The PDK used here is ASAP7 with modified .lib files: the timing, capacitance and power values were changed, while the .lef, .gds and wire RC files are unchanged. All results below are for the modified .lib, and differ from what the original PDK gives.

File: src/rtl/reflex_pkg.sv
// Shared types and constants for the reaction-time game round controller.
package reflex_pkg;

    // Round phases
    typedef enum logic [1:0] {
        IDLE = 2'd0,
        WAIT = 2'd1,
        GO   = 2'd2,
        DONE = 2'd3
    } state_t;

    localparam int unsigned LFSR_W    = 16;
    localparam int unsigned WAIT_W    = 16;
    localparam int unsigned RES_W     = 14;

    // Right-shifting Fibonacci LFSR for x^16+x^14+x^13+x^11+1: feedback is the
    // XOR of bits 0, 2, 3 and 5, inserted at bit 15.
    localparam logic [LFSR_W-1:0] LFSR_SEED = 16'hACE1;
    localparam logic [LFSR_W-1:0] LFSR_TAPS = 16'h002D;

    function automatic logic [LFSR_W-1:0] lfsr_next(input logic [LFSR_W-1:0] cur);
        return {^(cur & LFSR_TAPS), cur[LFSR_W-1:1]};
    endfunction

endpackage

File: src/rtl/ms_tick_gen.sv
// Millisecond tick divider with synchronous clear.
//   clk  : system clock
//   rst  : synchronous active-high reset
//   clr  : forces the count to 0 on the next edge (phase restart)
//   tick : high for one cycle when the count reaches TICK_DIV-1 (decoded from the count register)
module ms_tick_gen #(
    parameter int unsigned TICK_DIV = 50000
) (
    input  logic clk,
    input  logic rst,
    input  logic clr,
    output logic tick
);

    localparam int unsigned CNT_W = (TICK_DIV > 1) ? $clog2(TICK_DIV) : 1;
    localparam logic [CNT_W-1:0] CNT_MAX = CNT_W'(TICK_DIV - 1);

    logic [CNT_W-1:0] cnt_q;

    assign tick = (cnt_q == CNT_MAX);

    // Free-running 0..TICK_DIV-1 counter
    always_ff @(posedge clk) begin
        if (rst || clr) begin
            cnt_q <= '0;
        end else if (cnt_q == CNT_MAX) begin
            cnt_q <= '0;
        end else begin
            cnt_q <= cnt_q + CNT_W'(1);
        end
    end

endmodule

File: src/rtl/reflex_round_ctrl.sv
// One round of the reaction-time game: random hold-off, GO stimulus, and
// reaction measurement in whole ticks.
//   clk, rst     : clock, synchronous active-high reset
//   start        : begin a round (accepted in IDLE or DONE)
//   btn          : debounced, synchronous player button
//   led_go       : high while in GO
//   busy         : high in WAIT and GO
//   result_ms    : measured reaction in ticks, held until the next start
//   result_valid : DONE after a legal press
//   foul         : DONE after an early press
//   timeout      : DONE after no press within MAX_REACT_MS ticks
module reflex_round_ctrl
    import reflex_pkg::*;
#(
    parameter int unsigned TICK_DIV     = 50000,
    parameter int unsigned MIN_WAIT_MS  = 1000,
    parameter int unsigned RAND_MASK    = 2047,
    parameter int unsigned MAX_REACT_MS = 9999
) (
    input  logic             clk,
    input  logic             rst,
    input  logic             start,
    input  logic             btn,
    output logic             led_go,
    output logic             busy,
    output logic [RES_W-1:0] result_ms,
    output logic             result_valid,
    output logic             foul,
    output logic             timeout
);

    // Elaboration-time parameter checks
    if (TICK_DIV < 2) begin : g_chk_div
        $error("TICK_DIV must be >= 2");
    end
    if (MIN_WAIT_MS < 1) begin : g_chk_min
        $error("MIN_WAIT_MS must be >= 1");
    end
    if (MAX_REACT_MS > 16383 || MAX_REACT_MS < 1) begin : g_chk_max
        $error("MAX_REACT_MS must be in 1..16383");
    end
    if (64'(MIN_WAIT_MS) + 64'(RAND_MASK) >= 64'd65536) begin : g_chk_wait
        $error("MIN_WAIT_MS + RAND_MASK must fit in 16 bits");
    end

    localparam logic [WAIT_W-1:0] MIN_WAIT  = WAIT_W'(MIN_WAIT_MS);
    localparam logic [WAIT_W-1:0] WAIT_MASK = WAIT_W'(RAND_MASK);
    localparam logic [RES_W-1:0]  REACT_MAX = RES_W'(MAX_REACT_MS);
    localparam logic [RES_W-1:0]  REACT_TOP = RES_W'(MAX_REACT_MS - 1);

    state_t              state_q, state_d;
    logic                btn_q;
    logic [LFSR_W-1:0]   lfsr_q;
    logic [WAIT_W-1:0]   wait_cnt_q, wait_cnt_d;
    logic [RES_W-1:0]    react_cnt_q, react_cnt_d;
    logic [RES_W-1:0]    result_d;
    logic                valid_d, foul_d, timeout_d;
    logic                led_go_d, busy_d;
    logic                btn_edge_c;
    logic                tick_clr_c;
    logic                tick;

    assign btn_edge_c = btn & ~btn_q;

    ms_tick_gen #(
        .TICK_DIV (TICK_DIV)
    ) u_tick (
        .clk  (clk),
        .rst  (rst),
        .clr  (tick_clr_c),
        .tick (tick)
    );

    // State register, counters, LFSR, button history and registered outputs
    always_ff @(posedge clk) begin
        if (rst) begin
            state_q      <= IDLE;
            btn_q        <= 1'b0;
            lfsr_q       <= LFSR_SEED;
            wait_cnt_q   <= '0;
            react_cnt_q  <= '0;
            result_ms    <= '0;
            result_valid <= 1'b0;
            foul         <= 1'b0;
            timeout      <= 1'b0;
            led_go       <= 1'b0;
            busy         <= 1'b0;
        end else begin
            state_q      <= state_d;
            btn_q        <= btn;
            lfsr_q       <= lfsr_next(lfsr_q);
            wait_cnt_q   <= wait_cnt_d;
            react_cnt_q  <= react_cnt_d;
            result_ms    <= result_d;
            result_valid <= valid_d;
            foul         <= foul_d;
            timeout      <= timeout_d;
            led_go       <= led_go_d;
            busy         <= busy_d;
        end
    end

    // Next-state and next-output logic; a press beats a same-cycle tick
    always_comb begin
        state_d     = state_q;
        wait_cnt_d  = wait_cnt_q;
        react_cnt_d = react_cnt_q;
        result_d    = result_ms;
        valid_d     = result_valid;
        foul_d      = foul;
        timeout_d   = timeout;
        tick_clr_c  = 1'b0;

        case (state_q)
            IDLE, DONE: begin
                if (start) begin
                    state_d    = WAIT;
                    wait_cnt_d = MIN_WAIT + (lfsr_q & WAIT_MASK);
                    result_d   = '0;
                    valid_d    = 1'b0;
                    foul_d     = 1'b0;
                    timeout_d  = 1'b0;
                    tick_clr_c = 1'b1;
                end
            end
            WAIT: begin
                if (btn_edge_c) begin
                    state_d  = DONE;
                    foul_d   = 1'b1;
                    result_d = '0;
                end else if (tick) begin
                    if (wait_cnt_q == WAIT_W'(1)) begin
                        state_d     = GO;
                        react_cnt_d = '0;
                        tick_clr_c  = 1'b1;
                    end else begin
                        wait_cnt_d = wait_cnt_q - WAIT_W'(1);
                    end
                end
            end
            GO: begin
                if (btn_edge_c) begin
                    state_d  = DONE;
                    result_d = react_cnt_q;
                    valid_d  = 1'b1;
                end else if (tick) begin
                    if (react_cnt_q == REACT_TOP) begin
                        state_d   = DONE;
                        timeout_d = 1'b1;
                        result_d  = REACT_MAX;
                    end else begin
                        react_cnt_d = react_cnt_q + RES_W'(1);
                    end
                end
            end
            default: begin
                state_d = IDLE;
            end
        endcase

        led_go_d = (state_d == GO);
        busy_d   = (state_d == WAIT) || (state_d == GO);
    end

endmodule

File: config.mk
export PLATFORM = asap7
export DESIGN_NAME = reflex_round_ctrl
export DESIGN_NICKNAME = d
export VERILOG_FILES = /design/src/rtl/reflex_pkg.sv /design/src/rtl/ms_tick_gen.sv /design/src/rtl/reflex_round_ctrl.sv
export SDC_FILE = /design/constraint.sdc
export NUM_CORES = 1
export LEC_CHECK = 0
export ABC_AREA = 1
export BUFFER_PORTS_ARGS = -buffer_cell BUFx2_ASAP7_75t_R
export CORE_ASPECT_RATIO = 1.5
export CORE_MARGIN = 1
export CORE_UTILIZATION = 60
export CORNER = WC
export CTS_CLUSTER_SIZE = 12
export DETAILED_ROUTE_END_ITERATION = 8
export PLACE_DENSITY = 0.78
export SETUP_SLACK_MARGIN = 5.0
export SLEW_MARGIN = 10
export SYNTH_ARGS = -nofsm -noshare
export SYNTH_HDL_FRONTEND = slang
export SYNTH_SLANG_ARGS = --single-unit
export TNS_END_PERCENT = 5
export WC_NLDM_LIB_FILES = /design/modified/asap7sc7p5t_AO_RVT_SS_nldm_211120.lib /design/modified/asap7sc7p5t_INVBUF_RVT_SS_nldm_220122.lib /design/modified/asap7sc7p5t_OA_RVT_SS_nldm_211120.lib /design/modified/asap7sc7p5t_SIMPLE_RVT_SS_nldm_211120.lib /design/modified/asap7sc7p5t_SEQ_RVT_SS_nldm_220123.lib
File: constraint.sdc
# times in ps, capacitances in fF
create_clock -name clk -period 770 [get_ports clk]
set_input_delay 77 -clock clk [delete_from_list [all_inputs] [get_ports clk]]
set_output_delay 77 -clock clk [all_outputs]
set_load 2 [all_outputs]
File: asap7_excerpts/config.mk
# Excerpt of asap7/config.mk
# The design's config.mk overrides what is set with ?=.
export DONT_USE_CELLS          = *x1p*_ASAP7* *xp*_ASAP7*
export DONT_USE_CELLS          += SDF* ICG*
export MIN_ROUTING_LAYER       ?= M2
export MIN_CLK_ROUTING_LAYER   ?= M4
export MAX_ROUTING_LAYER       ?= M7
File: asap7_excerpts/tech.lef
# Excerpt of asap7/lef/asap7_tech_1x_201209.lef
LAYER M2
  TYPE ROUTING ;
  DIRECTION HORIZONTAL ;
  WIDTH 0.018 ;
  PITCH 0.045 0.036 ;
END M2
LAYER M3
  TYPE ROUTING ;
  DIRECTION VERTICAL ;
  PITCH 0.036 ;
  WIDTH 0.018 ;
END M3
LAYER M4
  TYPE ROUTING ;
  DIRECTION HORIZONTAL ;
  PITCH 0.048 ;
  WIDTH 0.024 ;
END M4
LAYER M5
  TYPE ROUTING ;
  DIRECTION VERTICAL ;
  PITCH 0.048 ;
  WIDTH 0.024 ;
END M5
LAYER M6
  TYPE ROUTING ;
  DIRECTION HORIZONTAL ;
  PITCH 0.064 ;
  WIDTH 0.032 ;
END M6
LAYER M7
  TYPE ROUTING ;
  DIRECTION VERTICAL ;
  PITCH 0.064 ;
  WIDTH 0.032 ;
  TYPE ROUTING ;
  DIRECTION VERTICAL ;
END M7
# Excerpt of asap7/lef/asap7sc7p5t_28_R_1x_220121a.lef
SITE asap7sc7p5t
  CLASS CORE ;
  SIZE 0.054 BY 0.270 ;
END asap7sc7p5t
File: asap7_excerpts/setRC.tcl
# Excerpt of asap7/setRC.tcl
# kohm/um and fF/um, for estimates until the routed wires are extracted.
set_layer_rc -layer M2 -resistance 4.62311E-02 -capacitance 1.84542E-01
set_layer_rc -layer M3 -resistance 3.63251E-02 -capacitance 1.53955E-01
set_layer_rc -layer M4 -resistance 2.03083E-02 -capacitance 1.89434E-01
set_layer_rc -layer M5 -resistance 1.93005E-02 -capacitance 1.71593E-01
set_layer_rc -layer M6 -resistance 1.18619E-02 -capacitance 1.76146E-01
set_layer_rc -layer M7 -resistance 1.25311E-02 -capacitance 1.47030E-01
set_wire_rc -signal -resistance 3.23151E-02 -capacitance 1.73323E-01
set_wire_rc -clock -resistance 5.13971E-02 -capacitance 1.44549E-01
File: asap7_excerpts/modified/cells.lib
/* modified .lib (not the original values) */
/* Excerpt of the modified library that the flow read. It holds, for a selection of cell families,
   the type with the most instances after synthesis (run 1). It also covers part of the worst setup
   path after layout (run 1). Delay tables are given for some arcs of that path, cut to the rows and
   columns near its slews and loads. Where several tables fit an arc's edges, the slowest sets its
   delay; tables that set no delay on this path are left out. The other tables are samples, cut to
   their first index points. Units and nominal conditions, the same in each file, are given once.
   Everything else is left out. */
/* /design/modified/asap7sc7p5t_AO_RVT_SS_nldm_211120.lib (modified) */
library (asap7sc7p5t_AO_RVT_SS_nldm_211120) {
  delay_model : table_lookup;
  capacitive_load_unit (1,ff);
  leakage_power_unit : "1pW";
  time_unit : "1ps";
  voltage_unit : "1V";
  nom_voltage : 0.63;
  lu_table_template (delay_template_7x7_x1) {
    variable_1 : input_net_transition;
    variable_2 : total_output_net_capacitance;
  }
  cell (AO21x1_ASAP7_75t_R) {
    area : 0.08748;
    leakage_power () {
      value : 941.386;
    }
    pin (Y) {
      direction : output;
      function : "(A1 * A2) + (B)";
      timing () {
        related_pin : "A1";
        timing_sense : positive_unate;
        timing_type : combinational;
        cell_rise (delay_template_7x7_x1) {
          index_1 ("5, 10, 20");
          index_2 ("0.72, 1.44, 2.88");
          values ( \
            "28.4553, 34.5103, 45.6662", \
            "29.9114, 35.9701, 47.1243", \
            "32.7278, 38.7469, 49.9048" \
          );
        }
      }
    }
    pin (A1) {
      direction : input;
      capacitance : 0.720308;
    }
    pin (A2) {
      direction : input;
      capacitance : 0.739553;
    }
    pin (B) {
      direction : input;
      capacitance : 0.740797;
    }
  }
}
/* /design/modified/asap7sc7p5t_INVBUF_RVT_SS_nldm_220122.lib (modified) */
library (asap7sc7p5t_INVBUF_RVT_SS_nldm_211120) {
  lu_table_template (delay_template_7x7_x1) {
    variable_1 : input_net_transition;
    variable_2 : total_output_net_capacitance;
  }
  cell (BUFx2_ASAP7_75t_R) {
    area : 0.0729;
    leakage_power () {
      value : 1603.02;
    }
    pin (Y) {
      direction : output;
      function : "A";
      timing () {
        related_pin : "A";
        timing_sense : positive_unate;
        timing_type : combinational;
        cell_rise (delay_template_7x7_x1) {
          index_1 ("5, 10, 20");
          index_2 ("1.44, 2.88");
          values ( \
            "17.085, 20.7934", \
            "18.4129, 22.1379", \
            "20.9279, 24.6193" \
          );
        }
      }
    }
    pin (A) {
      direction : input;
      capacitance : 0.49637;
    }
  }
  cell (INVx1_ASAP7_75t_R) {
    area : 0.04374;
    leakage_power () {
      value : 424.295;
    }
    pin (Y) {
      direction : output;
      function : "!A";
      timing () {
        related_pin : "A";
        timing_sense : negative_unate;
        timing_type : combinational;
        cell_rise (delay_template_7x7_x1) {
          index_1 ("20, 40");
          index_2 ("0.72, 1.44");
          values ( \
            "13.9932, 18.4265", \
            "18.5543, 24.6801" \
          );
        }
      }
    }
    pin (A) {
      direction : input;
      capacitance : 0.700307;
    }
  }
}
/* /design/modified/asap7sc7p5t_OA_RVT_SS_nldm_211120.lib (modified) */
library (asap7sc7p5t_OA_RVT_SS_nldm_211120) {
  lu_table_template (delay_template_7x7_x1) {
    variable_1 : input_net_transition;
    variable_2 : total_output_net_capacitance;
  }
  power_lut_template (power_template_7x7_x1) {
    variable_1 : input_transition_time;
    variable_2 : total_output_net_capacitance;
  }
  cell (OAI21x1_ASAP7_75t_R) {
    area : 0.11664;
    leakage_power () {
      value : 1737.38;
    }
    pin (Y) {
      direction : output;
      function : "(!A1 * !A2) + (!B)";
      timing () {
        related_pin : "B";
        timing_sense : negative_unate;
        timing_type : combinational;
        when : "(!A1 * A2)";
        cell_rise (delay_template_7x7_x1) {
          index_1 ("40, 80, 160");
          index_2 ("2.88, 5.76, 11.52");
          values ( \
            "19.8108, 26.8308, 40.1327", \
            "26.6577, 36.3767, 50.9358", \
            "35.3956, 48.9745, 69.1507" \
          );
        }
      }
      internal_power () {
        related_pin : "B";
        when : "(!A1 * A2)";
        rise_power (power_template_7x7_x1) {
          index_1 ("5, 10");
          index_2 ("0.72, 1.44");
          values ( \
            "0.408691, 0.413805", \
            "0.401427, 0.40653" \
          );
        }
      }
    }
    pin (A1) {
      direction : input;
      capacitance : 0.945981;
    }
    pin (A2) {
      direction : input;
      capacitance : 0.804418;
    }
    pin (B) {
      direction : input;
      capacitance : 1.07416;
    }
  }
}
/* /design/modified/asap7sc7p5t_SIMPLE_RVT_SS_nldm_211120.lib (modified) */
library (asap7sc7p5t_SIMPLE_RVT_SS_nldm_211120) {
  lu_table_template (delay_template_7x7_x1) {
    variable_1 : input_net_transition;
    variable_2 : total_output_net_capacitance;
  }
  power_lut_template (power_template_7x7_x1) {
    variable_1 : input_transition_time;
    variable_2 : total_output_net_capacitance;
  }
  cell (AND3x1_ASAP7_75t_R) {
    area : 0.08748;
    leakage_power () {
      value : 964.992;
    }
    pin (Y) {
      direction : output;
      function : "(A * B * C)";
      timing () {
        related_pin : "A";
        timing_sense : positive_unate;
        timing_type : combinational;
        cell_rise (delay_template_7x7_x1) {
          index_1 ("5, 10");
          index_2 ("0.72, 1.44");
          values ( \
            "29.1267, 34.4253", \
            "30.2261, 35.4935" \
          );
        }
      }
    }
    pin (A) {
      direction : input;
      capacitance : 0.746188;
    }
    pin (B) {
      direction : input;
      capacitance : 0.695141;
    }
    pin (C) {
      direction : input;
      capacitance : 0.694066;
    }
  }
  cell (NAND2x1_ASAP7_75t_R) {
    area : 0.08748;
    leakage_power () {
      value : 907.711;
    }
    pin (Y) {
      direction : output;
      function : "(!A) + (!B)";
      timing () {
        related_pin : "B";
        timing_sense : negative_unate;
        timing_type : combinational;
        cell_rise (delay_template_7x7_x1) {
          index_1 ("20, 40, 80");
          index_2 ("11.52, 23.04");
          values ( \
            "84.8128, 156.218", \
            "91.77, 163.282", \
            "106.253, 177.259" \
          );
        }
      }
      internal_power () {
        related_pin : "B";
        rise_power (power_template_7x7_x1) {
          index_1 ("5, 10, 20");
          index_2 ("0.72, 1.44");
          values ( \
            "0.167221, 0.172451", \
            "0.160353, 0.166902", \
            "0.15502, 0.158553" \
          );
        }
      }
    }
    pin (A) {
      direction : input;
      capacitance : 0.906401;
    }
    pin (B) {
      direction : input;
      capacitance : 0.905955;
    }
  }
  cell (NOR2x1_ASAP7_75t_R) {
    area : 0.08748;
    leakage_power () {
      value : 933.246;
    }
    pin (Y) {
      direction : output;
      function : "(!A * !B)";
      timing () {
        related_pin : "A";
        timing_sense : negative_unate;
        timing_type : combinational;
        cell_fall (delay_template_7x7_x1) {
          index_1 ("80, 160, 320");
          index_2 ("2.88, 5.76, 11.52");
          values ( \
            "58.5436, 77.9713, 111.083", \
            "81.5365, 107.901, 148.015", \
            "113.574, 150.16, 205.901" \
          );
        }
      }
    }
    pin (A) {
      direction : input;
      capacitance : 1.25047;
    }
    pin (B) {
      direction : input;
      capacitance : 1.27102;
    }
  }
  cell (OR3x1_ASAP7_75t_R) {
    area : 0.08748;
    leakage_power () {
      value : 1165.69;
    }
    pin (Y) {
      direction : output;
      function : "(A) + (B) + (C)";
      timing () {
        related_pin : "A";
        timing_sense : positive_unate;
        timing_type : combinational;
        cell_rise (delay_template_7x7_x1) {
          index_1 ("5, 10");
          index_2 ("0.72, 1.44");
          values ( \
            "16.1707, 20.2673", \
            "17.6366, 21.7534" \
          );
        }
      }
    }
    pin (A) {
      direction : input;
      capacitance : 0.631556;
    }
    pin (B) {
      direction : input;
      capacitance : 0.587538;
    }
    pin (C) {
      direction : input;
      capacitance : 0.588138;
    }
  }
  cell (XOR2x2_ASAP7_75t_R) {
    area : 0.16038;
    leakage_power () {
      value : 2304.07;
    }
    pin (Y) {
      direction : output;
      function : "(A * !B) + (!A * B)";
      timing () {
        related_pin : "A";
        timing_sense : positive_unate;
        timing_type : combinational;
        when : "!B";
        cell_rise (delay_template_7x7_x1) {
          index_1 ("5, 10, 20");
          index_2 ("1.44, 2.88, 5.76");
          values ( \
            "34.0164, 40.3038, 51.137", \
            "35.5164, 41.7903, 52.6158", \
            "38.1002, 44.3739, 55.182" \
          );
        }
      }
    }
    pin (A) {
      direction : input;
      capacitance : 1.0506;
    }
    pin (B) {
      direction : input;
      capacitance : 1.11743;
    }
  }
}
/* /design/modified/asap7sc7p5t_SEQ_RVT_SS_nldm_220123.lib (modified) */
library (asap7sc7p5t_SEQ_RVT_SS_nldm_220123) {
  lu_table_template (delay_template_7x7) {
    variable_1 : input_net_transition;
    variable_2 : total_output_net_capacitance;
  }
  power_lut_template (passive_power_template_7x1) {
    variable_1 : input_transition_time;
  }
  cell (DFFHQNx1_ASAP7_75t_R) {
    area : 0.2916;
    leakage_power () {
      value : 3431.58;
    }
    pin (QN) {
      direction : output;
      function : "IQN";
      timing () {
        related_pin : "CLK";
        timing_sense : non_unate;
        timing_type : rising_edge;
        cell_rise (delay_template_7x7) {
          index_1 ("20, 40, 80");
          index_2 ("2.88, 5.76, 11.52");
          values ( \
            "86.9631, 106.39, 141.344", \
            "93.2172, 112.64, 147.599", \
            "102.751, 122.176, 157.127" \
          );
        }
      }
    }
    pin (CLK) {
      direction : input;
      capacitance : 0.486835;
      internal_power () {
        when : "(!D * !QN)";
        fall_power (passive_power_template_7x1) {
          index_1 ("5, 10");
          values ( \
            "0.496432, 0.494119" \
          );
        }
      }
    }
    pin (D) {
      direction : input;
      capacitance : 0.571951;
    }
    ff (IQN,IQNN) {
      clocked_on : "CLK";
      next_state : "!D";
    }
  }
}
The following results are with the modified .lib, not the original.
* Word-level counts from Yosys, hierarchy flattened
Cells that the tools add are included.
** Word-level totals
- Register bits :: 84
- Input port bits :: 4
- Output and inout port bits :: 19
- Logic and storage cells :: 93
** Cells by class
- Add/subtract/negate cells :: 4
- Eq/ne operators :: 21
- Mux-type cells :: 39
- Bitwise logic cells :: 2
- Reductions and logical operators :: 15
** Operators with widths (count)
- $mux 14 :: 11
- $mux 16 :: 4
- $pmux 14 s3 :: 1
- $pmux 16 s2 :: 1
- $pmux 14 s2 :: 1
- $ne 2x2->1 const B :: 11
- $add 16x1->16 const B :: 1
- $eq 16x1->1 const B :: 1
- $eq 16x16->1 const B :: 1
- $reduce_xor 16->1 :: 1
- $sub 16x1->16 const B :: 1
- $add 14x1->14 const B :: 1
- $eq 14x14->1 const B :: 1
- $mux 2 :: 7
- $add 10x11->12 const A :: 1
- $reduce_and 5->1 :: 2
- $mux 1 :: 9
- $pmux 1 s2 :: 4
- $reduce_and 7->1 :: 1
- $eq 2x2->1 const B :: 3
- $ne 3x3->1 const B :: 2
- $pmux 2 s3 :: 1
- $reduce_and 3->1 :: 2
- $reduce_bool 2->1 :: 3
- other kinds (7) :: 10

* Logic depth before layout (Yosys ltp)
Gate-level depths: netlist (run 1).
- Word-level depth :: 7
- Depth in mapped cells :: 13
- Depth with buffers taken out :: 11

* By module
Synthesis (run 1) repeated with hierarchy kept, for this count alone.
** Second synthesis, totals
- Cells, all modules :: 648
- Area total of the unflattened synthesis :: 76.705 µm²
** By module, submodules not included
- reflex_round_ctrl :: times used 1, cells each 521, area an instance 61.309 µm², seq. area each 19.829 µm²
- ms_tick_gen :: times used 1, cells each 127, area an instance 15.396 µm², seq. area each 4.666 µm²

* Worst setup path after synthesis (run 1)
OpenSTA, ideal clock, no wires.
- Path type :: register to register
- Start point :: register u_tick.cnt_q[0]
- End point :: register react_cnt_q[12]
- Setup time :: 25.0 ps
- Data arrival time :: 370.8 ps
- Data required time :: 745.0 ps
- Setup slack :: 374.2 ps
- Stages on the path, launching flop included :: 10
- Buffers on the path :: 1
- Clock period less this slack :: 395.8 ps
- Path through :: DFFHQNx1 NOR2x2 AND3x1 NAND3x2 OAI21x1 NAND2x2 BUFx6f OAI21x1 INVx2 AND2x4
** On the way
- Longest elaborated chain between the ends :: 3
- Elaborated cells between the ends (all ways) :: 4
- Classes of those cells :: eq/ne (3); reduce/logical (1)
** Ends and longest elaborated chain
- from (decl) :: line ms_tick_gen.sv:18 : logic [CNT_W-1:0] cnt_q;
- from (signal assigned) :: line ms_tick_gen.sv:29 : cnt_q <= cnt_q + CNT_W'(1);
- $eq 16x16->1 (*) :: line ms_tick_gen.sv:20 : assign tick = (cnt_q == CNT_MAX);
- $ne 2x2->1 (no source line)
- $reduce_and 7->1 (no source line) (*)
- to (signal assigned) :: line reflex_round_ctrl.sv:93 : react_cnt_q <= react_cnt_d;
- to (decl) :: line reflex_round_ctrl.sv:55 : logic [RES_W-1:0] react_cnt_q, react_cnt_d;
Every way passes the cells marked *; elsewhere a longest branch is shown, timed or not.
A chain may end at the register's enable or synchronous reset.

* Worst setup path in the final report (run 1)
- Start point :: register state_q[1]
- End point :: register react_cnt_q[8]
** On the way
- Longest elaborated chain between the ends :: 3
- Elaborated cells between the ends (all ways) :: 11
- Classes of those cells :: eq/ne (8); mux (1); reduce/logical (2)
** Ends and longest elaborated chain
- from (decl) :: line reflex_round_ctrl.sv:51 : state_t state_q, state_d;
- from (signal assigned) :: line reflex_round_ctrl.sv:89 : state_q <= state_d;
- $eq 2x2->1 or $eq 2x1->1 (tied branches) :: line reflex_round_ctrl.sv:114 : case (state_q)
- $ne 2x2->1 (no source line) or $reduce_bool 2->1 (tied branches)
- $reduce_and 7->1 (no source line)
Several ways; a longest one is shown, not always the timed one.

* Use of the excerpt's cells after synthesis (run 1)
** Instances and area
- INVx1 :: count 123, area 5.380 µm²
- NAND2x1 :: count 86, area 7.523 µm²
- DFFHQNx1 :: count 84, area 24.494 µm²
- OAI21x1 :: count 68, area 7.932 µm²
- AND3x1 :: count 46, area 4.024 µm²
- NOR2x1 :: count 30, area 2.624 µm²
- AO21x1 :: count 22, area 1.925 µm²
- BUFx2 :: count 18, area 1.312 µm²
- XOR2x2 :: count 8, area 1.283 µm²
- OR3x1 :: count 7, area 0.612 µm²
- types not in the excerpt (23) :: count 159, area 16.155 µm²
- all cells :: count 651, area 73.264 µm²

* Worst setup path after layout (run 1), arc by arc
With extracted wires. A load is pins plus wire; the timer also models wire resistance, so a delay can differ from the table's value at that load.
** Launch
- Path type :: register to register
- Clock arrival at the launching flip-flop :: 63.0 ps
** Arcs
- DFFHQNx1 :: arc CLK -> QN, edges rise -> rise, input wire delay 0.0 ps, slew at the input 28.2 ps, fanout 4, output load 4.16 fF, arc delay 98.0 ps
- INVx1 :: arc A -> Y, edges rise -> fall, input wire delay 0.2 ps, slew at the input 71.8 ps, fanout 1, output load 0.95 fF, arc delay 23.3 ps
- NAND2x1 :: arc B -> Y, edges fall -> rise, input wire delay 0.1 ps, slew at the input 24.3 ps, fanout 13, output load 13.30 fF, arc delay 96.1 ps
- NOR2x1 :: arc A -> Y, edges rise -> fall, input wire delay 2.6 ps, slew at the input 204.3 ps, fanout 3, output load 3.27 fF, arc delay 94.3 ps
- OAI21x1 :: arc B -> Y, edges fall -> rise, input wire delay 0.2 ps, slew at the input 98.0 ps, fanout 3, output load 4.30 fF, arc delay 33.7 ps
- OAI21x1 :: arc A1 -> Y, edges rise -> fall, input wire delay 0.2 ps, slew at the input 52.3 ps, fanout 1, output load 1.94 fF, arc delay 18.9 ps
- NAND2x2 :: arc B -> Y, edges fall -> rise, input wire delay 0.1 ps, slew at the input 25.9 ps, fanout 15, output load 15.80 fF, arc delay 63.2 ps
- NAND2x1 :: arc B -> Y, edges rise -> fall, input wire delay 2.3 ps, slew at the input 124.2 ps, fanout 1, output load 0.77 fF, arc delay 25.5 ps
- INVx1 :: arc A -> Y, edges fall -> rise, input wire delay 0.0 ps, slew at the input 31.8 ps, fanout 1, output load 1.03 fF, arc delay 19.0 ps
- OAI21x1 :: arc A1 -> Y, edges rise -> fall, input wire delay 0.1 ps, slew at the input 22.1 ps, fanout 1, output load 0.73 fF, arc delay 10.5 ps
- INVx1 :: arc A -> Y, edges fall -> rise, input wire delay 0.0 ps, slew at the input 33.3 ps, fanout 1, output load 0.71 fF, arc delay 16.9 ps
** At the end point
- Data arrival time :: 568.5 ps
- Data required time :: 815.4 ps
- Setup slack :: 247.0 ps

The following results are with the modified .lib, not the original.
==> flow_metrics.py, run 1 <==
metrics = {
    "run_status": {
        "status": "completed",
    },
    "logic_synthesis": {
        "synth_cell_types": 33,
        "synth_comb_area_leader": "simple AND/OR/NAND/NOR gates",
        "synthTopCellsByArea": "DFFHQNx1 33%, OAI21x1 11%, NAND2x1 10%",
        "yosys_most_used_dff": "DFFHQNx1",
        "synth_top_area_share_pct": 33.4,
        "ys_ff_latch": 84,
        "syn_avg_cell_area_um2": 0.113,
        "synthSimpleGateAreaFrac_pct": 31.6,
        "synth-compound-area-share_pct": 19.3,
        "synth_area_um2": 73.3,
        "synth.largest_area_cell": "DFFHQNx1",
        "synth_sequential_area_ratio_pct": 33.4,
        "synthesis.nets": 655,
        "syn_inst": 651,
        "async_flop_share_pct": 0,
        "yosys_warnings": 1,
        "synthAdderAreaFrac_pct": 0,
        "synth_xor_area_share_pct": 2.63,
    },
    "floorplan": {
        "dieArea_um2": 171,
        "dieHeight_um": 15.5,
        "rows": 49,
        "coreArea_um2": 119,
        "ios": 23,
        "initial_core_util_pct": 61.8,
        "fp.dieW_um": 11.0,
    },
    "clock_network": {
        "htreeDepth": 3,
        "cts_setup_buffers": 0,
        "clock_tree.buffer_depth": 2,
        "clock_sinks": 84,
        "clock-root-buffer": "BUFx4",
        "holdBufCountCts": 0,
        "insertion_delay_ps": 64,
        "cts_resized": 0,
        "cts_buffers": 9,
        "tritoncts": "built",
        "path_clk_slew_ps": 28,
    },
    "sta": {
        "relSlewSlack_pct": 36.1,
        "worst_pin_slew_ps": 204,
        "slew_violations": 0,
        "finalSetupViolCount": 0,
        "hold_viol": 0,
        "layout_min_cycle_time_ps": 523,
        "max_freq_ghz": 1.91,
        "period_share_pct": 67.9,
        "tns_ps": 0,
        "skew_ps": 5.65,
        "grt_setup_unrepaired": "no",
    },
    "routing": {
        "wirelength_um": 1120,
        "wl_per_cell_um": 1.48,
        "dr.pass1.iters": 3,
        "num_vias": 4654,
        "ant_nets": 0,
        "first_iter_violations": 78,
        "drc": 0,
        "viasPerCell": 6.13,
    },
    "worst_setup_path": {
        "cp_slowest_stage_delay_ps": 98,
        "required_ps": 815,
        "cp_max_fo": 15,
        "crit_path_start_kind": "flop",
        "end_kind": "flop",
        "cp_slowest_cell": "DFFHQNx1",
        "path_class": "flop to flop",
        "worstPathCellList": "INVx1, NAND2x1, NOR2x1, OAI21x1, OAI21x1, NAND2x2, NAND2x1, INVx1, OAI21x1, INVx1",
        "arrival_ps": 568,
    },
    "power": {
        "power_leakage_nw": 773,
        "clock_power_share_pct": 23.5,
        "power_density_mw_per_mm2": 3350,
        "p_comb_share_pct": 27.5,
        "pwr-share-seq_pct": 49.0,
        "internal-power_w": 0.000175,
        "swShare_pct": 31.8,
        "p_total_w": 0.000257,
        "switchingPower_w": 0.0000818,
        "peakVddDrop_mv": 1.20,
    },
    "place": {
        "gp_congestion": 0.545,
        "placed_area_um2": 75.3,
        "io_buffers": 22,
        "hpwl_um": 855,
        "dp_cells": 743,
    },
    "hold_path": {
        "hold_class": "primary input to flop",
    },
    "final_layout": {
        "syn_to_final_growth_pct": 4.76,
        "layout.cells.non_filler": 759,
        "fillers": 688,
        "utilization_pct": 64.7,
        "final_nets": 660,
        "final_layout_size_suffix_gt1_share_pct": 25.3,
        "fin_area_um2": 76.7,
        "n_antenna_cell": 0,
    },
    "grt": {
        "grt_pass1_wl_um": 1920,
        "grt_pass1_vias": 4608,
        "grt.overflow.total": 0,
        "grt_max_degree": 57,
        "track_usage_pct": 8.38,
    },
    "job": {
        "maxCapViolCount": 0,
    },
}
through the flow:
stage	hold WS, ps	setup slack (ps)
finish	37.4	247
global route	33.4	220
CTS	35.3	256
detailed placement	63.9	254
global placement	63.3	264
floorplan	62.3	374
placed cells by master, fill, tap and decap left out, types with 3 or more instances in the layout:
| master | n |
|---|---|
| INVx2 | 24 |
| OR2x2 | 4 |
| AOI21x1 | 8 |
| INVx3 | 3 |
| BUFx3 | 3 |
| AND2x2 | 44 |
| AND3x1 | 46 |
| OAI21x1 | 68 |
| OA211x2 | 4 |
| OR3x1 | 7 |
| NAND2x1 | 86 |
| OA21x2 | 21 |
| OR4x1 | 3 |
| AO21x1 | 22 |
| DFFHQNx1 | 84 |
| BUFx2 | 23 |
| NOR2x2 | 3 |
| XNOR2x2 | 4 |
| XOR2x2 | 8 |
| NOR2x1 | 30 |
| INVx4 | 4 |
| AND4x1 | 12 |
| INVx1 | 122 |
| NAND2x2 | 9 |
| BUFx4 | 9 |
synth_stat cells (all sizes together), types with 7 or more instances:
cell / n
AND3: 46
AND2: 46
BUF: 31
AOI21: 8
OAI21: 68
DFFHQN: 84
NAND2: 95
AND4: 12
INV: 147
OR3: 7
NOR2: 33
AO21: 22
XOR2: 8
OA21: 21
area by class of cell:
class | count | area (um2) | area share, %
Multi-Input combinational cell | 389 | 39.2 | 51.1
Clock inverter | 6 | 0.452 | 0.589
Tap cell | 98 | 2.86 | 3.72
Timing Repair Buffer | 25 | 1.87 | 2.43
Clock buffer | 10 | 0.991 | 1.29
Inverter | 147 | 6.85 | 8.93
Sequential cell | 84 | 24.5 | 31.9
power by group through the flow:
stage / Sequential [W] / Combinational (W) / Clock, W
2_1_floorplan: 0.000129 / 0.0000693 / 0
3_3_place_gp: 0.000130 / 0.0000701 / 0
3_5_place_dp: 0.000130 / 0.0000708 / 0
4_1_cts: 0.000126 / 0.0000711 / 0.0000612
5_1_grt: 0.000126 / 0.0000743 / 0.0000639
6_report: 0.000126 / 0.0000708 / 0.0000604
cell families after synthesis:
logic type / after synthesis
XOR/XNOR: 12
AND/OR/NAND/NOR: 249
flip-flops: 84
AO/OA/AOI/OAI: 128
buffers and inverters: 178
worst max-delay path, delay by kind of cell, from the launching register on:
kind	cells	cell delay, ps
AOI/OAI and AO/OA	3	63
buffers and inverters	3	59
DFF	1	98
and+or+nand+nor	4	279
worst paths after layout:
check              from              to  slack, ps  depth (start not counted)
max          state_q[1]  react_cnt_q[8]        247                         10
min                 btn           btn_q         37                          2
max reg2reg  state_q[1]  react_cnt_q[8]        247                         10
min reg2reg  lfsr_q[11]      lfsr_q[10]         64                          1
per-layer routing:
| metal | up-vias | track usage (%) | wire length (um) |
|---|---|---|---|
| M1 | 2012 | - | - |
| M2 | 2502 | 15.4 | 397 |
| M3 | 116 | 20.3 | 647 |
| M4 | 24 | 1.82 | 51 |
| M5 | 0 | 2.48 | 28 |
| M6 | 0 | 0 | 0 |
| M7 | - | 0 | 0 |
state kept, by name, indices dropped and copies added (netlist names):
signal,cells
lfsr_q,16
u_tick.cnt_q,16
wait_cnt_q,16
react_cnt_q,14
result_ms,14
state_q,2
btn_q,1
busy,1
foul,1
led_go,1
result_valid,1
timeout,1
(Power assumes the default switching activity.)
==> run 2: changes to the inputs <==
clock period = 510 ps   (was 770 ps; I/O delays follow)
The following results are with the modified .lib, not the original.
==> flow_metrics.py, run 2 (synthesized netlist as in run 1, its figures left out) <==
metrics = {
    "job": {
        "maxCapViolCount": 0,
    },
    "routing": {
        "ant_nets": 0,
        "dr.pass1.iters": 4,
        "wirelength_um": 1130,
        "num_vias": 4647,
        "viasPerCell": 6.04,
        "first_iter_violations": 134,
        "wl_m3_um": 651,
        "wl_per_cell_um": 1.47,
        "wl_m4_um": 56,
        "drc": 0,
        "wl_m2_um": 401,
    },
    "final_layout": {
        "n_antenna_cell": 0,
        "fillers": 670,
        "ff_latch_area_um2": 24.5,
        "layout.cells.non_filler": 769,
        "syn_to_final_growth_pct": 6.09,
        "fin_area_um2": 77.7,
        "layout_common_cells": "122 x INVx1, 86 x NAND2x1, 84 x DFFHQNx1",
        "final_nets": 670,
        "largestRegisters": "lfsr_q x16, u_tick.cnt_q x16, wait_cnt_q x16",
        "multiInputGateArea_um2": 39.2,
        "final_common_cell": "INVx1",
        "final_layout_size_suffix_gt1_share_pct": 26.4,
    },
    "power": {
        "power_density_mw_per_mm2": 5010,
        "power_leakage_nw": 792,
        "peakVddDrop_mv": 1.67,
        "p_total_w": 0.000389,
    },
    "clock_network": {
        "clock_sinks": 84,
        "cts_buffers": 9,
        "htreeDepth": 3,
        "clock-root-buffer": "BUFx4",
        "cts_resized": 0,
        "cts_setup_buffers": 0,
        "tritoncts": "built",
        "path_clk_slew_ps": 28,
        "holdBufCountCts": 0,
        "insertion_delay_ps": 64,
        "clock_tree.buffer_depth": 2,
    },
    "worst_setup_path": {
        "arrival_ps": 494,
        "crit_path_start_kind": "flop",
        "cp_max_fo": 21,
        "path_class": "flop to flop",
        "required_ps": 556,
        "end_kind": "flop",
    },
    "sta": {
        "layout_min_cycle_time_ps": 447,
        "worst_pin_slew_ps": 199,
        "tns_ps": 0,
        "max_freq_ghz": 2.24,
        "grt_setup_unrepaired": "no",
        "hold_viol": 0,
        "finalSetupViolCount": 0,
        "period_share_pct": 87.7,
        "skew_ps": 4.77,
        "relSlewSlack_pct": 37.7,
        "slew_violations": 0,
    },
    "run_status": {
        "status": "completed",
    },
    "grt": {
        "track_usage_pct": 8.61,
        "grt_max_degree": 57,
        "grt_pass1_vias": 4792,
        "grt.overflow.total": 0,
        "grt_pass1_wl_um": 1980,
    },
    "floorplan": {
        "ios": 23,
        "dieHeight_um": 15.5,
        "initial_core_util_pct": 61.8,
        "coreArea_um2": 119,
        "rows": 49,
        "fp.dieW_um": 11.0,
        "dieArea_um2": 171,
    },
    "place": {
        "dp_cells": 753,
        "gp_congestion": 0.540,
        "hpwl_um": 876,
        "placed_area_um2": 76.3,
        "io_buffers": 22,
    },
    "hold_path": {
        "hold_class": "primary input to flop",
    },
}
-- run 2: changes by cell type in the layout (fill, tap and decap cells not counted) --
cell,change
BUFx3,+8
BUFx6f,+2
INVx2,+2
INVx4,-2
BUFx4f,+1
INVx3,-1
-- run 2: report_power, final --
| part | leakage, nW | internal [W] | switching (W) |
|---|---|---|---|
| logic | 530 | 0.0000509 | 0.0000577 |
| clock network | 17.6 | 0.0000355 | 0.0000543 |
| registers | 245 | 0.000180 | 0.00000947 |
-- run 2: worst max-delay path, stage by stage, from the launching register on --
cell	delay (ps)
DFFHQNx1	106
INVx1	47
NAND2x1	32
NOR2x1	26
NAND2x1	24
OAI21x1	17
AND2x2	35
OAI21x1	31
BUFx6f	45
NAND2x1	21
OAI21x1	10
AND2x2	27
-- run 2: worst paths after layout --
check | from | to | slack [ps] | depth (start not counted)
worst max-delay path | u_tick.cnt_q[6] | wait_cnt_q[9] | 63 | 11
worst min-delay path | btn | btn_q | 10 | 2
worst max register to register | u_tick.cnt_q[6] | wait_cnt_q[9] | 63 | 11
worst min register to register | lfsr_q[11] | lfsr_q[10] | 63 | 1
-- run 2: per-layer routing --
| metal | GRT usage, % | part of all wire (%) |
|---|---|---|
| M3 | 20.5 | 58 |
| M2 | 16.3 | 35 |
| M5 | 2.27 | 1.9 |
| M7 | 0 | 0 |
| M4 | 2.10 | 5.0 |
| M6 | 0 | 0 |
-- run 2: final cells by class --
type | instances | share of cell area [%]
Multi-Input combinational cell | 389 | 50.5
Sequential cell | 84 | 31.5
Inverter | 147 | 8.82
Timing Repair Buffer | 35 | 3.68
Tap cell | 98 | 3.68
Clock buffer | 11 | 1.43
Clock inverter | 5 | 0.413
-- run 2: metrics by stage --
stage	hold WS [ps]	setup WS, ps	utilization [%]
4_1_cts	8.91	63.9	65.5
5_1_grt	5.59	41.7	65.5
2_1_floorplan	60.5	114	-
6_report	9.73	62.7	65.5
3_3_place_gp	63.4	70.0	64.3
3_5_place_dp	63.8	65.5	64.3
==> run 3: changes to the inputs <==
ABC_AREA = default   (was 1)
The following results are with the modified .lib, not the original.
==> flow_metrics.py, run 3 <==
metrics = {
    "run_status": {
        "status": "completed",
    },
    "worst_setup_path": {
        "arrival_ps": 531,
        "worstPathCellList": "NOR3x1, AND5x1, AND4x1, AO33x2, BUFx3, OAI21x1, AO32x1",
        "cp_max_fo": 6,
        "r2r_slack_ps": 39,
        "startpoint": "u_tick.cnt_q[1]",
        "cp_slowest_cell": "DFFHQNx1",
        "r2r-start": "u_tick.cnt_q[1]",
        "crit_path_start_kind": "flop",
        "critical_path.top_delay_family": "simple AND/OR/NAND/NOR gates",
        "r2r_end": "react_cnt_q[11]",
        "critical_path_buf_inv_count": 1,
        "reg2reg_depth": 7,
        "path_class": "flop to flop",
        "crit_cells": 7,
        "cp_slowest_stage_delay_ps": 107,
        "required_ps": 570,
        "critPathCapture": "react_cnt_q[11]",
        "end_kind": "flop",
    },
    "sta": {
        "slew_violations": 0,
        "period_share_pct": 92.4,
        "layout_min_cycle_time_ps": 471,
        "grt_setup_unrepaired": "no",
        "tns_ps": 0,
        "hold_viol": 0,
        "max_freq_ghz": 2.12,
        "worst_pin_slew_ps": 174,
        "finalSetupViolCount": 0,
        "relSlewSlack_pct": 45.7,
        "skew_ps": 4.78,
    },
    "routing": {
        "viasPerCell": 7.31,
        "wirelength_um": 1190,
        "drc": 0,
        "wl_per_cell_um": 1.89,
        "ant_nets": 0,
        "dr.pass1.iters": 6,
        "first_iter_violations": 159,
        "num_vias": 4607,
    },
    "final_layout": {
        "final_common_cell": "DFFHQNx1",
        "fillers": 561,
        "layout.cells.non_filler": 630,
        "fin_area_um2": 70.3,
        "largestRegisters": "lfsr_q x16, u_tick.cnt_q x16, wait_cnt_q x16",
        "syn_to_final_growth_pct": 7.95,
        "final_nets": 538,
        "n_antenna_cell": 0,
        "final_layout_size_suffix_gt1_share_pct": 31.0,
        "layout_common_cells": "84 x DFFHQNx1, 57 x INVx1, 40 x AND3x1",
    },
    "grt": {
        "grt_max_degree": 43,
        "grt_pass1_wl_um": 1960,
        "grt_pass1_vias": 4387,
        "grt.overflow.total": 0,
        "globalRoute.busiestLayer": "M3",
        "grt_use_m2_pct": 17.9,
        "grtUsagem4_pct": 2.41,
        "track_usage_pct": 9.81,
        "grt_use_m3_pct": 22.9,
    },
    "logic_synthesis": {
        "synth.largest_area_cell": "DFFHQNx1",
        "synthTopCellsByCount": "84 x DFFHQNx1, 58 x INVx1, 40 x AND3x1",
        "yosysMostFrequentCell": "DFFHQNx1",
        "synthesis.nets": 514,
        "synth_top_area_share_pct": 37.6,
        "synthAdderAreaFrac_pct": 0,
        "yosys_most_used_dff": "DFFHQNx1",
        "synthSimpleGateAreaFrac_pct": 27.6,
        "synth_area_um2": 65.1,
        "async_flop_share_pct": 0,
        "synth_comb_area_leader": "simple AND/OR/NAND/NOR gates",
        "synth_xor_area_share_pct": 3.70,
        "ys_ff_latch": 84,
        "synthTopCellsByArea": "DFFHQNx1 38%, AND3x1 5.4%, OA21x2 4.7%",
        "synth_sequential_area_ratio_pct": 37.6,
        "yosys_warnings": 1,
        "syn_avg_cell_area_um2": 0.128,
        "synth_cell_types": 39,
        "synth-compound-area-share_pct": 22.7,
        "syn_inst": 510,
    },
    "clock_network": {
        "cts_buffers": 9,
        "clock_tree.buffer_depth": 2,
        "cts_resized": 0,
        "tritoncts": "built",
        "cts_setup_buffers": 0,
        "clock_sinks": 84,
        "htreeDepth": 3,
        "holdBufCountCts": 0,
        "insertion_delay_ps": 65,
        "clock-root-buffer": "BUFx4",
        "path_clk_slew_ps": 29,
    },
    "job": {
        "maxCapViolCount": 0,
    },
    "floorplan": {
        "dieHeight_um": 14.8,
        "initial_core_util_pct": 61.8,
        "rows": 46,
        "coreArea_um2": 105,
        "ios": 23,
        "fp.dieW_um": 10.5,
        "dieArea_um2": 155,
    },
    "place": {
        "io_buffers": 22,
        "dp_cells": 615,
        "hpwl_um": 889,
        "gp_congestion": 0.600,
        "placed_area_um2": 68.8,
    },
    "hold_path": {
        "hold_class": "primary input to flop",
    },
    "power": {
        "power_leakage_nw": 723,
        "power_density_mw_per_mm2": 5380,
        "peakVddDrop_mv": 1.66,
    },
}
-- run 3: metal layers --
metal  vias to the layer above  routed length (um)
M6                           0                   0
M5                           0                  48
M1                        1832                   -
M3                         219                 674
M4                          50                  74
M2                        2506                 392
M7                           -                   0
-- run 3: worst min-delay path by stage --
| stage | start | endpoint | cells after the start |
|---|---|---|---|
| after floorplan | btn | btn_q | 1 |
| after global placement | lfsr_q[11] | lfsr_q[10] | 1 |
| after detailed placement | lfsr_q[12] | lfsr_q[11] | 1 |
| after CTS | btn | btn_q | 2 |
| after global routing | btn | btn_q | 2 |
| final | btn | btn_q | 2 |
-- run 3: worst register-to-register path, delay by kind of cell (launching register included) --
family | cells | stage delay (ps)
buffers and inverters | 1 | 34
DFF | 1 | 107
and+or+nand+nor | 3 | 175
AOI/OAI and AO/OA | 3 | 151
-- run 3: cells by family after synthesis --
logic type | after synthesis
buffers and inverters | 94
and+or+nand+nor | 190
AOI/OAI and AO/OA | 127
DFF | 84
xor gates and xnor gates | 15
-- run 3: area by class of cell --
cell class                 count  area (um2)  share of cell area (%)
sequential                    84        24.5                    34.9
multi-input combinational    332        35.1                    50.0
tap                           92        2.68                    3.82
inverter                      58        2.55                    3.63
clock inverter                 4       0.292                   0.415
clock buffer                  11        1.15                    1.64
timing repair buffer          49        3.97                    5.64
-- run 3: through the flow --
stage / hold slack, ps / utilization, % / setup WS (ps) / power (W)
3_5_place_dp: 63.4 / 65.4 / 44.2 / 0.000291
2_1_floorplan: 60.5 / - / 24.5 / 0.000279
4_1_cts: 12.4 / 66.7 / 39.9 / 0.000378
6_report: 12.8 / 66.7 / 38.9 / 0.000378
3_3_place_gp: 63.1 / 65.4 / 48.8 / 0.000290
5_1_grt: 8.33 / 66.7 / 24.2 / 0.000387
-- run 3: power breakdown --
part | internal [W] | switching [W] | total [W]
combinational | 0.0000442 | 0.0000494 | 0.0000940
sequential | 0.000183 | 0.00000834 | 0.000191
clock | 0.0000371 | 0.0000553 | 0.0000924
